**config.mk**
```make
export PLATFORM = asap7
export DESIGN_NAME = serial_image_loader
export DESIGN_NICKNAME = d
export VERILOG_FILES = /design/src/rtl/serial_image_loader.sv
export SDC_FILE = /design/constraint.sdc
export NUM_CORES = 1
export LEC_CHECK = 0
export BUFFER_PORTS_ARGS = -buffer_cell BUFx2_ASAP7_75t_R
export CORE_MARGIN = 0.75
export CORE_UTILIZATION = 44
export CORNER = BC
export CTS_BUF_LIST = BUFx4_ASAP7_75t_R BUFx8_ASAP7_75t_R BUFx16f_ASAP7_75t_R
export CTS_CLUSTER_DIAMETER = 15
export DETAILED_ROUTE_END_ITERATION = 8
export PLACE_DENSITY = 0.73
export SYNTH_ARGS = -nofsm -noshare
export SYNTH_HDL_FRONTEND = slang
export SYNTH_SLANG_ARGS = --single-unit
```
**constraint.sdc**
```tcl
# times in ps, capacitances in fF
create_clock -name clk_24 -period 660 [get_ports clk_24]
set_input_delay 66 -clock clk_24 [delete_from_list [all_inputs] [get_ports clk_24]]
set_output_delay 66 -clock clk_24 [all_outputs]
set_load 2 [all_outputs]
```
**src/rtl/serial_image_loader.sv**
```systemverilog
// Serial image loader: receives a framed byte stream (sync, big-endian
// width/height header, then width*height pixel bytes) and writes the pixels
// into a byte-wide memory.
module serial_image_loader #(
    parameter int unsigned MAX_PIXELS     = 65536,
    parameter int unsigned TIMEOUT_CYCLES = 24000000,
    parameter logic [7:0]  SYNC_BYTE      = 8'hA5
) (
    input  logic        clk_24,
    input  logic        reset_n,
    input  logic        rx_ready,
    input  logic [7:0]  rx_data,
    output logic        mem_we,
    output logic [15:0] mem_addr,
    output logic [7:0]  mem_data,
    output logic [15:0] img_width,
    output logic [15:0] img_height,
    output logic        busy,
    output logic        frame_done,
    output logic        error
);

    localparam int unsigned TO_W = (TIMEOUT_CYCLES > 1) ? $clog2(TIMEOUT_CYCLES) : 1;

    localparam logic [2:0] S_IDLE   = 3'd0;
    localparam logic [2:0] S_W_HI   = 3'd1;
    localparam logic [2:0] S_W_LO   = 3'd2;
    localparam logic [2:0] S_H_HI   = 3'd3;
    localparam logic [2:0] S_H_LO   = 3'd4;
    localparam logic [2:0] S_CHECK  = 3'd5;
    localparam logic [2:0] S_PIXELS = 3'd6;

    logic            sync1, sync2, sync_prev;
    logic [2:0]      state, state_d;
    logic [7:0]      byte_q;
    logic [15:0]     width_q, width_d;
    logic [15:0]     height_q, height_d;
    logic [15:0]     pix_cnt, pix_cnt_d;
    logic [31:0]     pix_last, pix_last_d;
    logic [TO_W-1:0] to_cnt, to_cnt_d;
    logic            mem_we_d, frame_done_d, error_d, busy_d;
    logic [15:0]     mem_addr_d, img_width_d, img_height_d;
    logic [7:0]      mem_data_d;

    logic            accept_c;
    logic [7:0]      byte_c;
    logic [31:0]     product_c;
    logic            timeout_c;

    // Rising edge of the synchronized byte-valid marks one accepted byte.
    assign accept_c  = sync2 & ~sync_prev;
    // Holding register loads in the accept cycle; logic sees the new byte immediately.
    assign byte_c    = accept_c ? rx_data : byte_q;
    assign product_c = 32'(width_q) * 32'(height_q);
    // A byte arriving in the expiry cycle wins over the timeout.
    assign timeout_c = (state != S_IDLE) && !accept_c &&
                       (to_cnt == TO_W'(TIMEOUT_CYCLES - 1));

    // Synchronizer, delay flop and byte holding register.
    always_ff @(posedge clk_24 or negedge reset_n) begin
        if (!reset_n) begin
            sync1     <= 1'b0;
            sync2     <= 1'b0;
            sync_prev <= 1'b0;
            byte_q    <= 8'd0;
        end else begin
            sync1     <= rx_ready;
            sync2     <= sync1;
            sync_prev <= sync2;
            byte_q    <= byte_c;
        end
    end

    // State, datapath and registered outputs.
    always_ff @(posedge clk_24 or negedge reset_n) begin
        if (!reset_n) begin
            state      <= S_IDLE;
            width_q    <= 16'd0;
            height_q   <= 16'd0;
            pix_cnt    <= 16'd0;
            pix_last   <= 32'd0;
            to_cnt     <= '0;
            mem_we     <= 1'b0;
            mem_addr   <= 16'd0;
            mem_data   <= 8'd0;
            img_width  <= 16'd0;
            img_height <= 16'd0;
            busy       <= 1'b0;
            frame_done <= 1'b0;
            error      <= 1'b0;
        end else begin
            state      <= state_d;
            width_q    <= width_d;
            height_q   <= height_d;
            pix_cnt    <= pix_cnt_d;
            pix_last   <= pix_last_d;
            to_cnt     <= to_cnt_d;
            mem_we     <= mem_we_d;
            mem_addr   <= mem_addr_d;
            mem_data   <= mem_data_d;
            img_width  <= img_width_d;
            img_height <= img_height_d;
            busy       <= busy_d;
            frame_done <= frame_done_d;
            error      <= error_d;
        end
    end

    // Next-state and next-output decode.
    always_comb begin
        state_d      = state;
        width_d      = width_q;
        height_d     = height_q;
        pix_cnt_d    = pix_cnt;
        pix_last_d   = pix_last;
        mem_we_d     = 1'b0;
        mem_addr_d   = mem_addr;
        mem_data_d   = mem_data;
        img_width_d  = img_width;
        img_height_d = img_height;
        frame_done_d = 1'b0;
        error_d      = error;
        to_cnt_d     = (state == S_IDLE || accept_c) ? '0 : TO_W'(to_cnt + 1'b1);

        case (state)
            S_IDLE: begin
                if (accept_c && byte_c == SYNC_BYTE) begin
                    error_d = 1'b0;
                    state_d = S_W_HI;
                end
            end
            S_W_HI: begin
                if (accept_c) begin
                    width_d[15:8] = byte_c;
                    state_d       = S_W_LO;
                end
            end
            S_W_LO: begin
                if (accept_c) begin
                    width_d[7:0] = byte_c;
                    state_d      = S_H_HI;
                end
            end
            S_H_HI: begin
                if (accept_c) begin
                    height_d[15:8] = byte_c;
                    state_d        = S_H_LO;
                end
            end
            S_H_LO: begin
                if (accept_c) begin
                    height_d[7:0] = byte_c;
                    state_d       = S_CHECK;
                end
            end
            S_CHECK: begin
                if (product_c == 32'd0 || product_c > 32'(MAX_PIXELS)) begin
                    error_d = 1'b1;
                    state_d = S_IDLE;
                end else begin
                    img_width_d  = width_q;
                    img_height_d = height_q;
                    pix_cnt_d    = 16'd0;
                    pix_last_d   = product_c - 32'd1;
                    state_d      = S_PIXELS;
                end
            end
            S_PIXELS: begin
                if (accept_c) begin
                    mem_we_d   = 1'b1;
                    mem_addr_d = pix_cnt;
                    mem_data_d = byte_c;
                    if (32'(pix_cnt) == pix_last) begin
                        frame_done_d = 1'b1;
                        state_d      = S_IDLE;
                    end else begin
                        pix_cnt_d = 16'(pix_cnt + 16'd1);
                    end
                end
            end
            default: state_d = S_IDLE;
        endcase

        if (timeout_c) begin
            error_d = 1'b1;
            state_d = S_IDLE;
        end

        busy_d = (state_d != S_IDLE);
    end

endmodule

```
**Word level (Yosys, flattened, before mapping)**

Cells that the tools add are included.
W data, S select, Z words.

- Input bits: 11
- Word-level logic and storage cells: 87
- Output and inout port bits: 60
- Flip-flop bits (word level): 179

- Reduce and logical (&&, ||, !) cells: 20
- Bitwise operators: 3
- $mul: 1
- Multiplexer cells: 25
- Eq/ne operators: 14
- Add/subtract/negate cells: 3
- Magnitude comparators: 1

Operators by type and width:

| cell | count |
|---|---|
| $mux W16 | 3 |
| $eq A16 B32 Y1 | 1 |
| $gt A32 B17 Y1 const B | 1 |
| $logic_not A32 Y1 | 1 |
| $mul A16 B16 Y32 | 1 |
| $pmux W16 S2 | 1 |
| $sub A32 B1 Y32 const B | 1 |
| $mux W3 | 9 |
| $add A25 B1 Y25 const B | 1 |
| $eq A25 B25 Y1 const B | 1 |
| $mux W25 | 1 |
| $pmux W3 S7 | 1 |
| $add A16 B1 Y16 const B | 1 |
| $reduce_and A2 Y1 | 6 |
| $eq A3 B3 Y1 const B | 3 |
| $reduce_bool A3 Y1 | 3 |
| $eq A8 B8 Y1 const B | 1 |
| $mux W1 | 8 |
| $mux W8 | 1 |
| $eq A3 B2 Y1 const B | 2 |
| $ne A2 B2 Y1 const B | 3 |
| $reduce_and A4 Y1 | 1 |
| $eq A3 B1 Y1 const B | 1 |
| $logic_and A1 B1 Y1 | 3 |
| 10 further kinds | 12 |

**Logic depth before layout (Yosys ltp)**

Gate-level depths: netlist of run 1.

- Depth after elaboration: 9
- Depth in mapped cells: 29
- Mapped depth without buffers: 23

**Worst setup path after synthesis of run 1**

Ideal clock, no wire load.

- Path type: flip-flop to flip-flop
- Start point: reg width_q[0]
- End point: reg img_width[13]
- Required time: 644.9 ps
- Setup slack: -80.7 ps
- Arrival: 725.6 ps
- Cell stages (with the launch flop): 27
- Path buffers: 6
- Library setup time: 15.1 ps
- Period minus slack after synthesis: 740.7 ps
- Cell sequence: DFFASRHQNx1 BUFx2 BUFx2 BUFx2 NOR2x1 FAx1 INVx1 FAx1 OR3x1 INVx1 FAx1 XOR2x2 FAx1 AO22x1 AO21x1 AND2x2 XOR2x2 OR4x1 OR5x1 OA21x2 OR3x1 OR5x1 BUFx4f BUFx6f BUFx6f OA21x2 AOI21x1

- Word-level cells in the longest chain between the ends: 5
- Elaborated cells between the ends (all ways): 6
- Those cells by class: mul: 1; order compare: 1; bitwise: 1; reduce/logical: 3

RTL lines:

| what | RTL line | RTL |
|---|---|---|
| start, declared | 36 | `logic [15:0] width_q, width_d;` |
| start signal, assigned | 93 | `width_q <= width_d;` |
| $mul A16 B16 Y32 * | 54 | `assign product_c = 32'(width_q) * 32'(height_q);` |
| $gt A32 B17 Y1 / $logic_not A32 Y1 (equally long branches) | 157 | `if (product_c == 32'd0 \|\| product_c > 32'(MAX_PIXELS)) begin` |
| $logic_or A1 B1 Y1 * | 157 |  |
| $not A1 Y1 (no line) * | -- |  |
| $reduce_and A2 Y1 (no line) * | -- |  |
| end signal, assigned | 101 | `img_width <= img_width_d;` |
| end, declared | 16 | `output logic [15:0] img_width,` |

Every way passes the cells marked *; elsewhere a longest branch is shown, timed or not.
A chain may end at the register's enable or synchronous reset.

**Final worst setup path of run 1**

- Start point: reg width_q[5]
- End point: reg busy

- Word-level cells in the longest chain between the ends: 7
- Elaborated cells between the ends (all ways): 8
- Those cells by class: mul: 1; order compare: 1; mux: 3; reduce/logical: 3

RTL lines:

| what | RTL line | RTL |
|---|---|---|
| $mul A16 B16 Y32 * | 54 |  |
| $gt A32 B17 Y1 / $logic_not A32 Y1 (equally long branches) | 157 |  |
| $logic_or A1 B1 Y1 * | 157 |  |
| $mux W3 * | 157 |  |
| $pmux W3 S7 * | 125 | `case (state)` |
| $mux W3 * | 184 | `if (timeout_c) begin` |
| $reduce_bool A3 Y1 * | 189 | `busy_d = (state_d != S_IDLE);` |
| net busy_d | 41 | `logic mem_we_d, frame_done_d, error_d, busy_d;` |
| end signal, assigned | 103 | `busy <= busy_d;` |
| end, declared | 18 | `output logic busy,` |

Mark *: on every way through the listed nets, which the timed path passes. The rest lies on a longest branch.

==> results of run 1 <==
state kept, by name, indices dropped and copies added, names as in the netlist:
signal	count
busy	1
byte_q	8
error	1
frame_done	1
height_q	16
img_height	16
img_width	16
mem_addr	16
mem_data	8
mem_we	1
pix_cnt	16
pix_last	32
state	3
sync1	1
sync2	1
sync_prev	1
to_cnt	25
width_q	16
critical path: cells and delay by family (launching register included):
family / cells / cell delay [ps]
buffers and inverters: 10 / 169
adder cells (fa/ha/maj): 4 / 154
AND/OR/NAND/NOR: 6 / 128
AO/OA/AOI/OAI: 5 / 95
XOR/XNOR: 3 / 71
flip-flops: 1 / 51
how the worst min path moves through the flow:
stage                           end  depth (start not counted)
finish              sync1$_DFF_PN0_                          2
floorplan           sync2$_DFF_PN0_                          1
CTS                 sync1$_DFF_PN0_                          2
global route        sync1$_DFF_PN0_                          2
global placement    sync2$_DFF_PN0_                          1
detailed placement  sync2$_DFF_PN0_                          1
metrics by stage:
stage	TNS [ps]	hold slack, ps
global placement	-2733	31.13
finish	-2295	13.65
CTS	-2024	10.21
global route	-4004	10.79
floorplan	-2487	30.83
detailed placement	-3922	31.83
metal layers:
layer	routed length [um]	track usage, %
M2	1802	23.85
M3	2665	20.66
M4	576	1.915
M5	42	1.024
M6	2	0
M7	0	0
cell usage in the layout, fill, tap and decap left out, types with 3 or more instances in the layout:
cell	count
AO211x2	4
BUFx16f	16
OA31x2	4
OR3x1	58
BUFx4	4
AND3x1	43
OA21x2	129
OAI22x1	4
MAJx2	30
AOI21x1	47
INVx2	4
OR4x1	23
OR2x2	88
OA211x2	12
TIEHIx1	179
AND4x1	13
FAx1	186
NOR3x1	9
XOR2x2	77
OR5x1	12
NAND3x1	3
DFFASRHQNx1	179
BUFx6f	59
BUFx12f	4
NAND2x1	90
AND2x2	47
OA22x2	5
NOR2x2	5
OAI21x1	20
NOR2x1	271
BUFx2	70
AOI22x1	4
BUFx3	241
INVx3	4
AND5x1	4
XNOR2x2	81
AO21x1	45
INVx1	381
AOI211x1	3
AND2x4	7
layout make-up:
type	instances	area share (%)
Clock buffer	21	1.919
Inverter	383	5.565
Sequential cell	179	22.50
Multi-Input combinational cell	1334	53.31
Tie cell	179	2.596
Clock inverter	11	0.4496
Timing Repair Buffer	376	11.96
Tap cell	176	1.702
repair_timing:
action | CTS | global route
cloned | 1 | 1
setup buffers | 29 | 10
gates resized for setup | 28 | 6
pin swaps | 56 | 38
hold endpoints to repair | 1 | 0
endpoints found under the setup margin | 84 | 84
hold buffers | 1 | 0
cells by family (layout without fill, tap and decap cells):
| family | Yosys count | in the layout |
|---|---|---|
| buf+inv | 494 | 791 |
| xor+xnor | 160 | 160 |
| compound gates | 283 | 283 |
| flops | 179 | 179 |
| simple gates | 674 | 675 |
| fa+ha+maj | 216 | 216 |
| other cells | 1 | 179 |
==> results.ini, run 1 <==
[yosys]
synth_comb_area_leader=simple AND/OR/NAND/NOR gates
synth_top_area_cell=DFFASRHQNx1
synth-adder-area-share_pct=16.55
synth.distinct_cells=41
ys_seq_elements=179
ys.flop_type=DFFASRHQNx1
synth-simple-area-share_pct=24.08
synth-async-reset-ratio_pct=100.0
ys_seq_area_share_pct=26.80
yosysTopAreaCellShare_pct=26.80
ys_top_cells_by_area=DFFASRHQNx1 27%, FAx1 15%, NOR2x1 9.5%
avgSynthCellArea_um2=0.1262
synth_top_cells_by_count=383 x INVx1, 275 x NOR2x1, 186 x FAx1
synthCells=2007
yosys_warnings=1
synth_xor_area_share_pct=10.15
synth.cell_area_um2=253.2
yosysMostFrequentCell=INVx1
synth_compound_area_share_pct=12.39

[drt]
via_per_inst=6.678
first_pass_iters=4
wl_per_cell_um=1.914
ant_nets=0
drtIter0Drc=415
routed_wl_um=5089
num_vias=17760
route.detailed.drc=0

[run_status]
run_status=complete, but fails checks
violations=negative setup slack

[job]
drv_cap=0

[cells_and_area]
area.sequential_um2=67.86
syn_to_final_growth_pct=19.09
stdcell_count=2659
fillerInstances=2696
multi_input_area_um2=160.8
drive_above_1_share_pct=36.33
final_util_pct=52.94
fin_nets=2667
design_area_um2=301.6
antenna_cells=0

[clocking]
clk_path_buf_depth=2
insertion_delay_ps=62
cts-root-buf=BUFx8
cts_sinks=179
cts_tree=built
cts_htree_levels=4
clk_pin_slew_worst_paths_ps=12
numCtsBuffers=17

[setup_path]
slowest_stage=FAx1
arrival_ps=740
crit_path_end=busy$_DFF_PN0_
start_kind=flip-flop
critPathKind=reg -> reg
slowest_delay_ps=54
reg2reg_from=width_q[5]$_DFFE_PN0P_
worstPathMaxFanout=7
setup.worst_path.start=width_q[5]$_DFFE_PN0P_
endpoint_kind=flip-flop
cp.required_ps=705
worstReg2RegEnd=busy$_DFF_PN0_
reg2reg_depth=28
r2r_slack_ps=-35

[sta]
min_period_over_period_pct=105.3
finalClockSkew_ps=7.025
setup_ws_ps=-34.72
final-hold-violation-count=0
slew_viol_final=0
tightest_slew_ps=239.9
setup_viol=84
grt_setup_unrepaired=yes
max_freq_ghz=1.439
slew-limit-headroom_pct=25.02
fin_crit_ps=694.7

[die]
start_util_pct=44.45
fp.dieW_um=25.49
rows=88
fp.coreArea_um2=569.7
io_pins=71
dieArea_um2=649.7
die_y_um=25.49

[min_path]
hp-start=rx_ready
hold_class=in -> reg

[placement]
io_buffers=70
dp_slack_ps=-51.97
postPlaceCellArea_um2=289.0
place_congestion=0.5878
hpwl_um=4197
placed_cells=2586

[global_routing]
grt.total_usage_pct=9.781
first_global_vias=16650
grt_pass1_wl_um=8309
grt_max_degree=106
grt_overflow_total=0

Power of run 1 is not shown: default switching activity piles up to over one toggle a cycle in this logic, so the estimate is an artifact.
==> run 2: changes to the inputs <==
--- a/config.mk
+++ b/config.mk
@@ -13,6 +13,8 @@
 export CTS_CLUSTER_DIAMETER = 15
 export DETAILED_ROUTE_END_ITERATION = 8
 export PLACE_DENSITY = 0.73
+export SETUP_SLACK_MARGIN = 50.0
 export SYNTH_ARGS = -nofsm -noshare
 export SYNTH_HDL_FRONTEND = slang
 export SYNTH_SLANG_ARGS = --single-unit
+export TNS_END_PERCENT = 20
==> constraint.sdc (replaced) <==
# times in ps, capacitances in fF
create_clock -name clk_24 -period 584 [get_ports clk_24]
set_input_delay 58.4 -clock clk_24 [delete_from_list [all_inputs] [get_ports clk_24]]
set_output_delay 58.4 -clock clk_24 [all_outputs]
set_load 2 [all_outputs]
==> run 2 against run 1 <==
Net effect: the run still ends with negative setup slack unresolved; global-route usage is 0.31 points higher; via count rose by 1.3%; non-clock buffer count grew 39; count of clock-buffer cells in the layout is 1 lower; worst setup slack worse by 67 ps; die area unchanged; critical path depth shrank 1; register-to-register slack worse by 67 ps; routed wire length increased by 2.5%; fmax is 1.3% higher; critical endpoint unchanged; highest routed layer unchanged.
==> results.ini, run 2 (synthesis results as in run 1) <==
[run_status]
run_status=complete, but fails checks  ; unchanged
violations=negative setup slack  ; unchanged

[sta]
grt_setup_unrepaired=yes  ; unchanged
setup_ws_ps=-101.7  ; was -34.72 ps
slew-limit-headroom_pct=28.26  ; was 25.02%
min_period_over_period_pct=117.4  ; was 105.3%
final-hold-violation-count=0  ; unchanged
finalSetupTns_ps=-7825  ; was -2295 ps
holdWs_ps=9.406  ; was 13.65 ps
setup_viol=84  ; unchanged
tightest_slew_ps=229.6  ; was 239.9 ps
max_freq_ghz=1.458  ; was 1.439 GHz
finalClockSkew_ps=15.88  ; was 7.025 ps
fin_crit_ps=685.7  ; was 694.7 ps
slew_viol_final=0  ; unchanged

[cells_and_area]
largest-register=pix_last  ; unchanged
syn_to_final_growth_pct=20.31  ; was 19.09%
layout_common_cells=382 x INVx1, 287 x BUFx3, 268 x NOR2x1  ; was 381 x INVx1, 271 x NOR2x1, 241 x BUFx3
area.sequential_um2=67.86  ; unchanged
stdcell_count=2697  ; was 2,659
biggestRegsByFlops=pix_last (32), to_cnt (25)  ; unchanged
multi_input_area_um2=160.4  ; was 160.8 um^2
fillerInstances=2746  ; was 2,696
layout_commonest_cell=INVx1  ; unchanged
antenna_cells=0  ; unchanged
fin_nets=2705  ; was 2,667
largest_register_ffs=32  ; unchanged
drive_above_1_share_pct=37.37  ; was 36.33%
design_area_um2=304.7  ; was 301.6 um^2

[setup_path]
r2r_slack_ps=-102  ; was -35 ps
crit_top_cell=FAx1
start_kind=flip-flop  ; unchanged
slowest_stage=DFFASRHQNx1  ; was FAx1
path_buf_inv=10  ; unchanged
endpoint_kind=flip-flop  ; unchanged
arrival_ps=732  ; was 740 ps
cp.required_ps=630  ; was 705 ps
critPathKind=reg -> reg  ; unchanged
worstReg2RegEnd=busy$_DFF_PN0_  ; unchanged
cp_top_family=adder cells  ; was buffers and inverters
reg2reg_depth=27  ; was 28
reg2reg_from=width_q[10]$_DFFE_PN0P_  ; was width_q[5]$_DFFE_PN0P_
slowest_delay_ps=50  ; was 54 ps
worstPathMaxFanout=7  ; unchanged
cp.depth=27  ; was 28

[min_path]
worstHoldEndpoint=sync1$_DFF_PN0_  ; unchanged
hp-start=rx_ready  ; unchanged
hold_class=in -> reg  ; unchanged
worstHoldPathCells=2  ; unchanged

[clocking]
cts_htree_levels=4  ; unchanged
cts-root-buf=BUFx8  ; unchanged
cts_tree=built  ; unchanged
numCtsBuffers=17  ; unchanged
insertion_delay_ps=72  ; was 62 ps
cts_sinks=179  ; unchanged
clk_path_buf_depth=2  ; unchanged
clk_pin_slew_worst_paths_ps=12  ; about the same

[drt]
first_pass_iters=4  ; unchanged
wl_per_cell_um=1.935  ; was 1.914 um
routed_wl_um=5218  ; was 5089 um
route.detailed.drc=0  ; unchanged
num_vias=18000  ; was 17,760
drtIter0Drc=369  ; was 415
via_per_inst=6.672  ; was 6.678
ant_nets=0  ; unchanged

[global_routing]
grt.total_usage_pct=10.09  ; was 9.781%
grt_max_degree=100  ; was 106
grt_overflow_total=0  ; unchanged
first_global_vias=17370  ; was 16,650
grt_pass1_wl_um=8524  ; was 8309 um

[die]
dieArea_um2=649.7  ; unchanged
fp.coreArea_um2=569.7  ; unchanged
io_pins=71  ; unchanged
fp.dieW_um=25.49  ; unchanged
start_util_pct=44.45  ; unchanged
rows=88  ; unchanged
die_y_um=25.49  ; unchanged

[job]
drv_cap=0  ; unchanged

[placement]
postPlaceCellArea_um2=292.2  ; was 289.0 um^2
placed_cells=2627  ; was 2,586
hpwl_um=4266  ; was 4197 um
place_congestion=0.5982  ; was 0.5878
io_buffers=70  ; unchanged

-- run 2: worst register-to-register path, stage by stage, from the launching register on --
cell and delay [ps]:
DFFASRHQNx1 50, BUFx6f 21, BUFx3 15, BUFx6f 13, OR2x2 18, FAx1 42
FAx1 39, INVx1 14, FAx1 33, INVx1 15, FAx1 35, INVx1 14
FAx1 29, INVx1 13, FAx1 40, BUFx3 18, XOR2x2 27, NAND2x1 9
OR3x1 24, OA21x2 21, XNOR2x2 19, OR4x1 26, OR5x1 26, OR5x1 35
BUFx6f 17, NOR2x2 15, BUFx6f 20, OA31x2 25
-- run 2: metal layers --
layer / track usage [%] / wire length [um] / part of all wire (%) / up-vias
M1: - / - / - / 6586
M2: 24.42 / 1803 / 35 / 10220
M3: 20.82 / 2690 / 52 / 1131
M4: 2.538 / 657 / 13 / 58
M5: 1.311 / 59 / 1.1 / 4
M6: 0 / 7 / 0.13 / 0
M7: 0 / 0 / 0 / -
-- run 2: area by class of cell --
class	count	share of cell area, %
clock buffers	20	1.914
clock inverters	12	0.5647
inverters	383	5.503
multi-input cells	1333	52.65
flip-flops and latches	179	22.27
well taps	176	1.685
tie cells	179	2.570
repair buffers	415	12.84
-- run 2: stage by stage --
stage	worst slack [ps]	util (%)
2_1_floorplan	-115.0	-
3_3_place_gp	-100.2	51.29
3_5_place_dp	-107.7	51.29
4_1_cts	-103.2	53.36
5_1_grt	-130.0	53.48
6_report	-101.7	53.48
-- run 2: worst max path at each step --
stage,slack [ps],to,startpoint
2_1_floorplan,-115,img_width[9]$_DFFE_PN0P_,height_q[2]$_DFFE_PN0P_
3_3_place_gp,-100,pix_cnt[4]$_DFFE_PN0P_,width_q[5]$_DFFE_PN0P_
3_5_place_dp,-108,img_height[11]$_DFFE_PN0P_,width_q[5]$_DFFE_PN0P_
4_1_cts,-103,img_width[14]$_DFFE_PN0P_,width_q[10]$_DFFE_PN0P_
5_1_grt,-130,busy$_DFF_PN0_,width_q[10]$_DFFE_PN0P_
6_report,-102,busy$_DFF_PN0_,width_q[10]$_DFFE_PN0P_
-- run 2: timing repair --
item / CTS / global route
gates resized for setup: 22 / 5
cloned: 1 / 0
pin swaps: 32 / 25
setup buffers: 32 / 4
hold buffers: 1 / 0
endpoints found under the setup margin: 84 / 84
endpoints found under the hold margin: 1 / 0
Power of run 2 is left out for the same reason.
==> run 3: changes to the inputs <==
--- a/config.mk
+++ b/config.mk
@@ -7,12 +7,12 @@
 export LEC_CHECK = 0
 export BUFFER_PORTS_ARGS = -buffer_cell BUFx2_ASAP7_75t_R
 export CORE_MARGIN = 0.75
-export CORE_UTILIZATION = 44
+export CORE_UTILIZATION = 57
 export CORNER = BC
 export CTS_BUF_LIST = BUFx4_ASAP7_75t_R BUFx8_ASAP7_75t_R BUFx16f_ASAP7_75t_R
 export CTS_CLUSTER_DIAMETER = 15
 export DETAILED_ROUTE_END_ITERATION = 8
-export PLACE_DENSITY = 0.73
+export PLACE_DENSITY = 0.88
 export SETUP_SLACK_MARGIN = 50.0
 export SYNTH_ARGS = -nofsm -noshare
 export SYNTH_HDL_FRONTEND = slang
==> run 3 against run 2 <==
Net effect: worst setup slack worse by 26 ps; clock skew fell by 5.9 ps; final cell count fell by 0.78%; worst hold slack got worse by 5.1 ps; flip-flop and latch count stayed put; the run still ends with negative setup slack unresolved; count of clock-buffer cells in the layout shrank 2; global-route usage is 3.4 points higher; design area about the same; die area decreased by 22%; first-iteration DRC count up 27%; critical path type unchanged; sequential share of layout area hardly changed.
==> results.ini, run 3 (synthesis results as in run 1) <==
[die]
die_y_um=22.58  ; was 25.49 um
io_pins=71  ; unchanged
dieArea_um2=509.7  ; was 649.7 um^2
start_util_pct=57.84  ; was 44.45%
fp.dieW_um=22.58  ; was 25.49 um
rows=77  ; was 88
fp.coreArea_um2=437.8  ; was 569.7 um^2

[sta]
holdWs_ps=4.284  ; was 9.406 ps
grt_setup_unrepaired=yes  ; unchanged
min_period_over_period_pct=121.8  ; was 117.4%
slew-limit-headroom_pct=26.12  ; was 28.26%
tightest_slew_ps=236.4  ; was 229.6 ps
setup_ws_ps=-127.3  ; was -101.7 ps
finalClockSkew_ps=9.957  ; was 15.88 ps
setup_viol=84  ; unchanged
fin_crit_ps=711.3  ; was 685.7 ps
max_freq_ghz=1.406  ; was 1.458 GHz
slew_viol_final=0  ; unchanged
final-hold-violation-count=0  ; unchanged

[placement]
place_congestion=0.5936  ; was 0.5982
hpwl_um=4290  ; was 4266 um
io_buffers=70  ; unchanged

[cells_and_area]
layout_commonest_cell=INVx1  ; unchanged
layout_common_cells=382 x INVx1, 277 x BUFx3, 273 x NOR2x1  ; was 382 x INVx1, 287 x BUFx3, 268 x NOR2x1
largest_register_ffs=32  ; unchanged
drive_above_1_share_pct=37.23  ; was 37.37%
fin_nets=2706  ; was 2,705
fillerInstances=1726  ; was 2,746
antenna_cells=0  ; unchanged
syn_to_final_growth_pct=20.22  ; was 20.31%
biggestRegsByFlops=pix_last (32), to_cnt (25)  ; unchanged
largest-register=pix_last  ; unchanged

[drt]
num_vias=18480  ; was 18,000
drtIter0Drc=470  ; was 369
route.detailed.drc=0  ; unchanged
routed_wl_um=5483  ; was 5218 um
via_per_inst=6.906  ; was 6.672
ant_nets=0  ; unchanged
first_pass_iters=5  ; was 4
wl_per_cell_um=2.049  ; was 1.935 um

[job]
drv_cap=0  ; unchanged

[min_path]
worstHoldPathCells=2  ; unchanged
hold_class=in -> reg  ; unchanged
hp-start=rx_data[6]  ; was rx_ready

[run_status]
violations=negative setup slack  ; unchanged
run_status=complete, but fails checks  ; unchanged

[clocking]
cts_sinks=179  ; unchanged
cts_tree=built  ; unchanged
cts-root-buf=BUFx4  ; was BUFx8
insertion_delay_ps=87  ; was 72 ps
cts_htree_levels=4  ; unchanged
clk_path_buf_depth=2  ; unchanged
clk_pin_slew_worst_paths_ps=15  ; was 12 ps
numCtsBuffers=17  ; unchanged

[global_routing]
first_global_vias=18200  ; was 17,370
grt.total_usage_pct=13.53  ; was 10.09%
grt_max_degree=94  ; was 100
grt_pass1_wl_um=8933  ; was 8524 um
grt_overflow_total=0  ; unchanged

[setup_path]
critPathKind=reg -> reg  ; unchanged
endpoint_kind=flip-flop  ; unchanged
start_kind=flip-flop  ; unchanged
worstPathMaxFanout=16  ; was 7
reg2reg_depth=25  ; was 27
cp.required_ps=661  ; was 630 ps
arrival_ps=788  ; was 732 ps
setup.worst_path.start=height_q[6]$_DFFE_PN0P_  ; was width_q[10]$_DFFE_PN0P_
reg2reg_from=height_q[6]$_DFFE_PN0P_  ; was width_q[10]$_DFFE_PN0P_

[run 3: cell count changes in the layout (fill, tap and decap cells not counted), sizes merged]
| cell | delta |
|---|---|
| INV | -3 |
| BUF | -1 |
| CKINVDC | +5 |
[run 3: worst paths after layout]
kind	to	slack (ps)
max	error$_DFFE_PN0P_	-127
min	byte_q[6]$_DFF_PN0_	4
max reg2reg	error$_DFFE_PN0P_	-127
min reg2reg	sync_prev$_DFF_PN0_	32
max in group asynchronous	height_q[13]$_DFFE_PN0P_	423
min in group asynchronous	mem_addr[7]$_DFFE_PN0P_	11
[run 3: worst max-delay path, cell delays in order, from the launching register on]
cell and delay [ps]:
DFFASRHQNx1 58, BUFx6f 22, OR2x2 19, FAx1 51, FAx1 44, INVx1 14
FAx1 38, INVx1 12, FAx1 35, INVx1 16, FAx1 33, INVx1 13
FAx1 37, BUFx3 18, XOR2x2 27, NAND2x1 9, OR2x2 19, AOI211x1 13
OR3x1 20, XNOR2x2 26, OR4x1 22, OR5x1 26, OR5x2 47, BUFx10 24
OA21x2 23, OR3x1 21
[run 3: through the flow]
stage               util, %  instances  area, um^2  setup WS [ps]  setup TNS, ps
global placement      66.66       2606       291.9         -105.8          -8442
global route          69.53       2676       304.4         -143.5         -11675
CTS                   69.44       2673       304.0         -108.4          -8756
finish                69.53       2676       304.4         -127.3         -10288
floorplan                 -       2185       263.0         -115.0          -8925
detailed placement    66.66       2606       291.9         -125.9         -10086
[run 3: layout make-up]
class,instances,area [um^2],share of cell area [%]
Multi-Input combinational cell,1333,160.1,52.60
Sequential cell,179,67.86,22.29
Timing Repair Buffer,416,38.74,12.73
Inverter,383,16.77,5.508
Tie cell,179,7.829,2.572
Clock buffer,18,5.409,1.777
Tap cell,154,4.491,1.475
Clock inverter,14,3.208,1.054
[run 3: repair_timing]
action                                  4_1_cts  5_1_grt
setup buffers                                24        3
endpoints found under the setup margin       84       84
hold endpoints to repair                     13        0
gates cloned                                  2        0
hold buffers                                  9        0
pin swaps                                    29       20
gates resized for setup                      14        5
[run 3: routing by layer]
metal	wire (um)	part of all wire (%)	up-vias	global-route usage [%]
M6	2	0.036	2	0
M4	743	14	118	4.214
M2	1535	28	10330	28.00
M5	103	1.9	4	2.446
M3	3095	56	1447	30.94
M1	-	-	6585	-
M7	2	0.036	-	0
Power of run 3 is left out for the same reason.
